===== config.mk =====
export PLATFORM = asap7
export DESIGN_NAME = piso_serializer
export DESIGN_NICKNAME = d
export VERILOG_FILES = /design/src/rtl/piso_serializer.sv
export SDC_FILE = /design/constraint.sdc
export NUM_CORES = 1
export LEC_CHECK = 0
export ABC_AREA = 1
export BUFFER_PORTS_ARGS = -buffer_cell BUFx4_ASAP7_75t_R
export CAP_MARGIN = 25
export CELL_PAD_IN_SITES_DETAIL_PLACEMENT = 1
export CELL_PAD_IN_SITES_GLOBAL_PLACEMENT = 1
export CORE_AREA = 1 1 6.2 6.4
export CORNER = WC
export DETAILED_ROUTE_END_ITERATION = 7
export DIE_AREA = 0 0 7.2 7.4
export GPL_TIMING_DRIVEN = 1
export PLACE_DENSITY = 0.52
export SYNTH_ARGS = -nofsm -noshare
export SYNTH_HDL_FRONTEND = slang
export SYNTH_SLANG_ARGS = --single-unit

===== constraint.sdc =====
# times in ps, capacitances in fF
create_clock -name clk -period 260 [get_ports clk]
set_clock_uncertainty 15 [all_clocks]
set_input_delay 52 -clock clk [delete_from_list [all_inputs] [get_ports clk]]
set_output_delay 52 -clock clk [all_outputs]
set_load 1 [all_outputs]

===== src/rtl/piso_serializer.sv =====
// piso_serializer: parallel-in / serial-out transmitter.
// Takes a WIDTH-bit word on a valid/ready handshake and shifts it out one bit
// per clock. Frame bits are flagged with sout_valid, the final bit with
// sout_last, and a registered done pulse follows every completed frame. An
// optional idle gap of GAP cycles can be forced between frames so that
// downstream receivers can realign.
module piso_serializer #(
  parameter int WIDTH     = 4,
  parameter int MSB_FIRST = 1,
  parameter int GAP       = 0
) (
  input  logic             clk,
  input  logic             rst,
  input  logic [WIDTH-1:0] din,
  input  logic             din_valid,
  output logic             din_ready,
  output logic             sout,
  output logic             sout_valid,
  output logic             sout_last,
  output logic             busy,
  output logic             done
);

  // Elaboration-time guard on the legal parameter ranges.
  if (WIDTH < 2 || WIDTH > 32) begin : g_bad_width
    $error("piso_serializer: WIDTH must be in 2..32");
  end
  if (GAP < 0 || GAP > 15) begin : g_bad_gap
    $error("piso_serializer: GAP must be in 0..15");
  end

  localparam int              CNT_W    = $clog2(WIDTH);
  localparam logic [CNT_W-1:0] BIT_LAST = CNT_W'(WIDTH - 1);
  localparam logic [3:0]      GAP_LAST = 4'((GAP > 0) ? GAP - 1 : 0);
  localparam logic            HAS_GAP  = (GAP > 0);
  localparam logic            MSB_SEL  = (MSB_FIRST != 0);

  typedef enum logic [1:0] {
    S_IDLE  = 2'd0,
    S_SHIFT = 2'd1,
    S_GAP   = 2'd2
  } state_t;

  state_t             state;
  state_t             state_nx;
  logic [WIDTH-1:0]   shreg;
  logic [WIDTH-1:0]   shreg_nx;
  logic [CNT_W-1:0]   bit_cnt;
  logic [CNT_W-1:0]   bit_cnt_nx;
  logic [3:0]         gap_cnt;
  logic [3:0]         gap_cnt_nx;
  logic               done_nx;
  logic               at_last;
  logic               accept;

  // One shift step toward the transmit end, zero-filling the vacated bit so
  // the register is empty once the whole frame has left.
  function automatic logic [WIDTH-1:0] shift_once(input logic [WIDTH-1:0] v);
    if (MSB_SEL) begin
      return {v[WIDTH-2:0], 1'b0};
    end else begin
      return {1'b0, v[WIDTH-1:1]};
    end
  endfunction

  assign at_last    = (bit_cnt == BIT_LAST);
  // Ready depends on state only; a reload on the last bit is only possible
  // when no idle gap has to be inserted.
  assign din_ready  = (state == S_IDLE) | ((state == S_SHIFT) & at_last & ~HAS_GAP);
  assign accept     = din_valid & din_ready;
  assign sout       = MSB_SEL ? shreg[WIDTH-1] : shreg[0];
  assign sout_valid = (state == S_SHIFT);
  assign sout_last  = sout_valid & at_last;
  assign busy       = (state != S_IDLE);

  // State register.
  always_ff @(posedge clk or posedge rst) begin
    if (rst) begin
      state <= S_IDLE;
    end else begin
      state <= state_nx;
    end
  end

  // Next-state, shifter, counter and done-pulse decode.
  always_comb begin
    state_nx   = state;
    shreg_nx   = shreg;
    bit_cnt_nx = bit_cnt;
    gap_cnt_nx = gap_cnt;
    done_nx    = 1'b0;
    case (state)
      S_IDLE: begin
        if (accept) begin
          state_nx   = S_SHIFT;
          shreg_nx   = din;
          bit_cnt_nx = '0;
        end
      end
      S_SHIFT: begin
        if (!at_last) begin
          shreg_nx   = shift_once(shreg);
          bit_cnt_nx = bit_cnt + 1'b1;
        end else begin
          done_nx = 1'b1;
          if (accept) begin
            shreg_nx   = din;
            bit_cnt_nx = '0;
          end else begin
            shreg_nx   = shift_once(shreg);
            bit_cnt_nx = '0;
            if (HAS_GAP) begin
              state_nx   = S_GAP;
              gap_cnt_nx = '0;
            end else begin
              state_nx = S_IDLE;
            end
          end
        end
      end
      S_GAP: begin
        if (gap_cnt == GAP_LAST) begin
          state_nx   = S_IDLE;
          gap_cnt_nx = '0;
        end else begin
          gap_cnt_nx = gap_cnt + 1'b1;
        end
      end
      default: begin
        state_nx = S_IDLE;
      end
    endcase
  end

  // Datapath and done register; reset clears everything so an aborted frame
  // leaves no residue on sout and the next word starts at bit 0.
  always_ff @(posedge clk or posedge rst) begin
    if (rst) begin
      shreg   <= '0;
      bit_cnt <= '0;
      gap_cnt <= '0;
      done    <= 1'b0;
    end else begin
      shreg   <= shreg_nx;
      bit_cnt <= bit_cnt_nx;
      gap_cnt <= gap_cnt_nx;
      done    <= done_nx;
    end
  end

endmodule

======== Word-level counts from Yosys, hierarchy flattened ========
Cells that the tools add are included.
operators by class
  eq/ne operators ......................... 7
  reductions and logical operators ........ 6
  multiplexer cells ....................... 15
  bitwise operators ....................... 3
  $add $sub $neg .......................... 2
operators by type and width
  kind                                           count
  two-way mux 4 bit                              4
  two-way mux 2 bit                              6
  case mux 4 bit (2 select lines)                1
  != test 2 bit, second input constant           3
  case mux 2 bit (3 select lines)                1
  adder 4 x 1 -> 4 bit, second input constant    1
  == test 2 bit, second input constant           2
  zero test 4 bit                                1
  case mux 2 bit (2 select lines)                1
  AND reduction 4 bit                            1
  nonzero test 2 bit                             2
  adder 2 x 1 -> 2 bit, second input constant    1
  AND 1 bit                                      2
  == test 2 x 1 -> 1 bit, second input constant  1
  zero test 2 bit                                1
  two-way mux 1 bit                              2
  != test 2 x 1 -> 1 bit, second input constant  1
  AND reduction 2 bit                            1
  bitwise OR 1 bit                               1
storage, ports and cells
  register bits ........................... 13
  word-level logic and storage cells ...... 38

======== Longest topological paths before layout ========
Gate-level depths: netlist of run 1.
  word-level depth ........................ 7
  gate-level depth with buffers ........... 5
  mapped depth without buffers ............ 5

======== Least setup slack after synthesis of run 1 ========
OpenSTA, ideal clock, no wires.
  path kind ............................... flip-flop to flip-flop
  start point ............................. reg bit_cnt[1]
  end point ............................... reg shreg[1]
  data required time ...................... 208.7 ps
  clock period less this slack ............ 283.4 ps
  path slack .............................. -23.4 ps
  buffers on the path ..................... 0
  cell stages (with the launch flop) ...... 6
  data arrival time ....................... 232.1 ps
  cells stage by stage .................... DFFASRHQNx1 > INVx1 > NAND2x2 > AOI21x1 > AOI21x1 > AOI21x1
on the way
  longest elaborated chain between the ends .. 7
RTL lines
  item                             RTL line  RTL
  from (decl)                      48        logic [CNT_W-1:0] bit_cnt;
  from (signal assigned)           145       bit_cnt <= bit_cnt_nx;
  == test 2 bit *                  66        assign at_last = (bit_cnt == BIT_LAST);
  AND 1 bit                        69        assign din_ready = (state == S_IDLE) | ((state == S_SHIFT) & at_last & ~HAS_GAP);
  bitwise OR 1 bit                 69
  AND 1 bit                        70        assign accept = din_valid & din_ready;
  two-way mux 4 bit                106       if (accept) begin
  two-way mux 4 bit                101       if (!at_last) begin
  case mux 4 bit (2 select lines)  92        case (state)
  to (signal assigned)             144       shreg <= shreg_nx;
  to (decl)                        46        logic [WIDTH-1:0] shreg;
Mark *: on every way between the ends. The rest lies on a longest branch, timed or not.
A chain may end at the register's enable or synchronous reset.

======== Worst setup path after layout of run 1 ========
  start point ............................. reg bit_cnt[1]
  end point ............................... out sout_last
on the way
  longest elaborated chain between the ends .. 2
RTL lines
  item           RTL line  RTL
  == test 2 bit  66
  AND 1 bit      73        assign sout_last = sout_valid & at_last;
  to (decl)      19        output logic sout_last,
Every way passes these cells.

==> results of run 1 <==
-- power by group --
part / total, mW / internal [mW] / switching [mW]
Sequential: 0.0516 / 0.0453 / 0.00629
Clock: 0.0190 / 0.00918 / 0.00983
Combinational: 0.140 / 0.0777 / 0.0620
-- logic make-up (layout without fill, tap and decap cells) --
logic type	count (synthesis)	count (layout)	synth area share
buffers and inverters	12	40	0.125
DFF	8	8	0.442
AOI/OAI and AO/OA	14	14	0.240
other	1	8	0.00637
and+or+nand+nor	12	12	0.187
-- worst max-delay path: cells and delay by family (launching register included) --
family	cells	cell delay, ps
buffers and inverters	2	57
flip-flops	1	100
AND/OR/NAND/NOR	2	47
-- Yosys cell counts --
| library cell | count |
|---|---|
| DFFASRHQNx1 | 8 |
| INVx1 | 8 |
| AOI21x1 | 7 |
| AND3x1 | 3 |
| OAI21x1 | 3 |
| NAND2x1 | 2 |
| NAND2x2 | 2 |
| NOR2x1 | 2 |
| NOR2x2 | 2 |
| AND2x2 | 1 |
| AO21x1 | 1 |
| AO22x2 | 1 |
| AOI22x1 | 1 |
| BUFx12f | 1 |
| BUFx2 | 1 |
| INVx2 | 1 |
| INVx6 | 1 |
| OA21x2 | 1 |
| TIEHIx1 | 1 |
-- registers in the layout, summed over array words and instances (netlist names) --
signal	flops
shreg	4
bit_cnt	2
done	1
state	1
-- metrics by stage --
step	hold slack [ps]	TNS [ps]	setup slack (ps)	utilization
2_1_floorplan	35.0	-74.2	-19.8	-
3_3_place_gp	84.4	-69.4	-14.6	0.380
3_5_place_dp	84.8	-94.8	-17.2	0.380
4_1_cts	18.3	-406	-73.9	0.420
5_1_grt	18.7	-529	-79.2	0.427
6_report	14.6	-406	-67.5	0.427
-- final cells by class --
type,instances,share of cell area
clock buffer,3,0.0195
inverter,10,0.0480
multi-input combinational,26,0.266
sequential,8,0.270
tap,38,0.0986
tie,8,0.0311
timing repair buffer,27,0.267
-- final timing paths --
kind                                         from                   end  cells past startpoint
max                        bit_cnt[1]$_DFFE_PP0P_             sout_last                      4
min                                           rst  shreg[1]$_DFFE_PP0P_                      2
max reg2reg                bit_cnt[1]$_DFFE_PP0P_  shreg[2]$_DFFE_PP0P_                      6
min reg2reg                  shreg[0]$_DFFE_PP0P_  shreg[1]$_DFFE_PP0P_                      3
max in group asynchronous                     rst  state[0]$_DFFE_PP0P_                      2
min in group clk                           din[3]  shreg[3]$_DFFE_PP0P_                      3
-- routing by layer --
layer,part of all wire,up-vias
M2,0.37,287
M1,-,209
M7,0,-
M6,0,0
M4,0.070,12
M5,0.056,0
M3,0.49,22
-- timing repair --
action,CTS,global route
setup buffers,5,2
endpoints found under the setup margin,11,13
resized for setup,21,3
pin swaps,11,7
hold buffers,0,0
==> impl_metrics.csv, run 1 <==
group,metric,value,unit
logic_synthesis,netlist_instances,47,
timing,tightest_slew,108,ps
floorplanning,io_pins,13,
timing,max_slew_margin,0.663,
setup_path,reg2reg_slack,-44,ps
setup_path,cp_max_fo,3,
setup_path,slowest_delay,100,ps
route,remaining_drc_errors,0,
global_route,grt.m3_usage,0.0769,
logic_synthesis,synthDistinctLibCells,19,
job,drv_cap,0,
logic_synthesis,yosys.area.top_type_share,0.442,
clock_tree,clk_path_buf_depth,2,
min_path,hp-class,"in2async",
route,drt-initial-drc-count,1,
finish,final_common_cell,"BUFx2",
placement,hpwl,118,um
power_and_ir_drop,ir_worst_vdd,0.00484,V
route,wl_m2,53,um
logic_synthesis,yosysWarningCount,1,
placement,portBuffers,12,
floorplanning,row_count,19,
placement,dp_cells,111,
clock_tree,cts_root_buffer,"BUFx2",
finish,final_cell_area,11.2,um^2
power_and_ir_drop,p_leak,125,nW
setup_path,critPathKind,"reg2out",
finish,fill_cells,171,
global_route,grt_pass1_vias,549,
global_route,grt_max_degree,9,
outcome,status,"complete, but fails checks",
logic_synthesis,yosys.area.top_type,"DFFASRHQNx1",
timing,period_share,1.26,
finish,insertedDiodeCount,0,
power_and_ir_drop,power.density,18700,nW/um^2
route,dr.pass1.iters,2,
timing,setup_violations,12,
route,num_vias,530,
setup_path,endpoint_kind,"output pin",
finish,seq_area,3.03,um^2
clock_tree,cts.sinks,8,
timing,final.setup.worst_slack,-67.5,ps
finish,fin_nets,91,
setup_path,worstPathRequired,193,ps
route,avgViaCountPerCell,4.42,
logic_synthesis,ys_ff_latch,8,
floorplanning,coreArea,26.3,um^2
finish,final_cell_mix,"BUFx2, BUFx6f, DFFASRHQNx1, TIEHIx1",
route,wl_m4,10,um
route,wl,142,um
timing,finalHoldViolations,0,
route,ant_nets,0,
route,m3_length,69,um
finish,drive_gt1_frac,0.500,
timing,rsz0062_at_grt,"true",
global_route,m4_usage,0.0192,
global_route,top_usage_layer,"M2",
placement,gp_congestion,0.471,
logic_synthesis,post_synth.cell_area_avg,0.146,um^2
finish,area_delta_synth_final,63.7,%
floorplanning,dieArea,53.3,um^2
clock_tree,cts_buffers,3,
outcome,violations,"negative setup slack",
setup_path,cp_slowest_cell,"DFFASRHQNx1",
timing,period_minus_slack,327,ps
setup_path,start_kind,"flip-flop",
setup_path,critical_path.cell_chain,"INVx2 > NAND2x2 > NOR2x1 > BUFx4f",
clock_tree,htree_levels,1,
floorplanning,chipWidth,7.20,um
finish,multiInputGateArea,2.99,um^2
clock_tree,insertion_delay,55,ps
floorplanning,die_h,7.40,um
power_and_ir_drop,power,0.210,mW
global_route,grt-ovfl-total,0,
clock_tree,tritoncts,"done",
logic_synthesis,netlist_area,6.87,um^2
global_route,gr-usage-m2,0.0800,
global_route,grt_use_total,0.0402,
placement,place_area,9.99,um^2
finish,fin_cells,120,
setup_path,crit_arrival,260,ps
route,wl_per_cell,1.18,um
global_route,grt_pass1_wl,253,um
logic_synthesis,ys_top_cells_by_area,"DFFASRHQNx1, AOI21x1, INVx1, OAI21x1, NAND2x2",
clock_tree,clkTransAtPathRegs,25,ps
logic_synthesis,ys_seq_area_frac,0.442,
timing,max_freq,3050,MHz
timing,drv_slew,0,
floorplanning,initial_core_util,0.261,
Power figures use the tool's default switching activity.
==> run 2: changes to the inputs <==
==> constraint.sdc (replaced) <==
# times in ps, capacitances in fF
create_clock -name clk -period 297 [get_ports clk]
set_clock_uncertainty 15 [all_clocks]
set_input_delay 59.4 -clock clk [delete_from_list [all_inputs] [get_ports clk]]
set_output_delay 59.4 -clock clk [all_outputs]
set_load 1 [all_outputs]
==> run 2 against run 1 <==
The run still ends with negative setup slack unresolved; critical endpoint unchanged; critical path type unchanged; worst hold slack better by 8.7 ps; setup slack improved by 31 ps; non-clock buffer count fell by 5; sequential share of layout area is 2.0 points higher; critical path depth stayed put; final area fell by 6.9%; sequential power fell by 12%; die area did not move; largest cell class unchanged; combinational power shrank 27%.
==> impl_metrics.csv, run 2 (synthesis gave the netlist of run 1 again) <==
group,metric,value,unit
timing,period_minus_slack,333,ps
route,ant_nets,0,
clock_tree,cts.sinks,8,
timing,max_slew_margin,0.659,
route,dr.pass1.iters,1,
power_and_ir_drop,combPwrFrac,0.623,
setup_path,start_kind,"flip-flop",
setup_path,worstPathRequired,223,ps
timing,tightest_slew,109,ps
finish,fill_cells,173,
finish,fin_nets,86,
global_route,grt-ovfl-total,0,
finish,seq_area,3.03,um^2
setup_path,reg2reg_slack,-6,ps
timing,finalHoldViolations,0,
setup_path,crit_arrival,259,ps
clock_tree,tritoncts,"done",
timing,fin_setup_tns,-100,ps
route,num_vias,512,
finish,fin_cells,115,
floorplanning,initial_core_util,0.261,
setup_path,crit_path_end,"sout_last",
placement,gp_congestion,0.458,
route,drt-initial-drc-count,0,
setup_path,r2r_start,"bit_cnt[1]$_DFFE_PP0P_",
clock_tree,insertion_delay,54,ps
timing,drv_slew,0,
power_and_ir_drop,intPower,0.101,mW
timing,setup_violations,7,
route,avgViaCountPerCell,4.45,
floorplanning,io_pins,13,
finish,insertedDiodeCount,0,
finish,reg_top3,"shreg: 4 flops, bit_cnt: 2 flops",
clock_tree,hold_buffers,0,
finish,largest_register_ffs,4,
power_and_ir_drop,ir_worst_vdd,0.00628,V
floorplanning,coreArea,26.3,um^2
finish,max_flop_register,"shreg",
setup_path,r2r_cells,6,
finish,multiInputGateArea,2.93,um^2
timing,final.setup.worst_slack,-36.2,ps
outcome,violations,"negative setup slack",
power_and_ir_drop,power.density,15600,nW/um^2
global_route,grt_max_degree,9,
setup_path,cp_max_fo,3,
clock_tree,clk_path_buf_depth,2,
power_and_ir_drop,power.share.switching,0.384,
timing,rsz0062_at_grt,"true",
power_and_ir_drop,pwr-share-clk,0.100,
floorplanning,dieArea,53.3,um^2
timing,period_share,1.12,
placement,portBuffers,12,
outcome,status,"complete, but fails checks",
global_route,grt_pass1_wl,246,um
floorplanning,chipWidth,7.20,um
power_and_ir_drop,p_seq_frac,0.278,
power_and_ir_drop,p_switching,0.0628,mW
timing,max_freq,3000,MHz
power_and_ir_drop,p_leak,107,nW
route,wl,140,um
finish,final_cell_mix,"DFFASRHQNx1, TIEHIx1, BUFx2, BUFx4",
placement,dp_slack,7.70,ps
clock_tree,cts_buffers,3,
global_route,grt_pass1_vias,555,
clock_tree,cts_root_buffer,"BUFx2",
setup_path,endpoint_kind,"output pin",
finish,area_delta_synth_final,52.4,%
setup_path,r2r_end,"shreg[2]$_DFFE_PP0P_",
route,wl_per_cell,1.22,um
power_and_ir_drop,power,0.164,mW
placement,dp_cells,108,
clock_tree,htree_levels,1,
setup_path,critPathKind,"reg2out",
placement,hpwl,110,um
setup_path,setup.worst_path.start,"bit_cnt[1]$_DFFE_PP0P_",
route,remaining_drc_errors,0,
job,drv_cap,0,
floorplanning,row_count,19,
finish,drive_gt1_frac,0.455,
clock_tree,clkTransAtPathRegs,25,ps
global_route,grt_use_total,0.0388,
floorplanning,die_h,7.40,um
min_path,hp-class,"in2async",
-- run 2: worst min path at each step --
stage                               startpoint  cells after the start  slack, ps                      to
after floorplan                            rst                      1         42  bit_cnt[0]$_DFFE_PP0P_
after global placement    shreg[2]$_DFFE_PP0P_                      3         85    shreg[3]$_DFFE_PP0P_
after detailed placement  shreg[0]$_DFFE_PP0P_                      3         87    shreg[1]$_DFFE_PP0P_
after CTS                                  rst                      2         25  bit_cnt[1]$_DFFE_PP0P_
after global routing                       rst                      2         26  bit_cnt[1]$_DFFE_PP0P_
final                                      rst                      2         23          done$_DFF_PP0_
-- run 2: final cells by class --
cell class / instances / share of cell area
tap: 38 / 0.106
inverter: 10 / 0.0515
sequential: 8 / 0.290
timing repair buffer: 22 / 0.219
tie: 8 / 0.0334
multi-input combinational: 26 / 0.280
clock buffer: 3 / 0.0209
-- run 2: layer usage --
layer  global-route usage  part of all wire  vias up  wire length, um
M1                      -                 -      199                -
M4                 0.0215             0.086        8               12
M2                 0.0758              0.38      282               53
M7                      0                 0        -                0
M6                      0                 0        0                0
M3                 0.0800              0.49       23               68
M5                 0.0126             0.036        0                5
-- run 2: repair_timing --
item,in CTS,in global routing
pin swaps,4,3
setup endpoints to repair,4,9
gates resized for setup,13,3
setup buffers,5,1
-- run 2: critical path, cell delays in order (launching register included) --
cell	delay (ps)
DFFASRHQNx1	100
INVx2	28
NAND2x2	22
NOR2x1	24
BUFx4f	29
-- run 2: stage by stage --
| stage | hold slack [ps] | instance area [um^2] | util |
|---|---|---|---|
| after CTS | 24.8 | 10.6 | 0.401 |
| final | 23.3 | 10.5 | 0.398 |
| after floorplan | 42.4 | 7.17 | - |
| after detailed placement | 86.5 | 9.70 | 0.368 |
| after global placement | 85.3 | 9.70 | 0.368 |
| after global routing | 26.0 | 10.5 | 0.398 |
-- run 2: power groups by stage --
stage	clock network [mW]	logic, mW	registers [mW]
floorplan	0	0.0608	0.0468
global placement	0	0.0903	0.0456
detailed placement	0	0.0905	0.0458
CTS	0.0168	0.108	0.0456
global route	0.0179	0.108	0.0460
finish	0.0163	0.102	0.0454
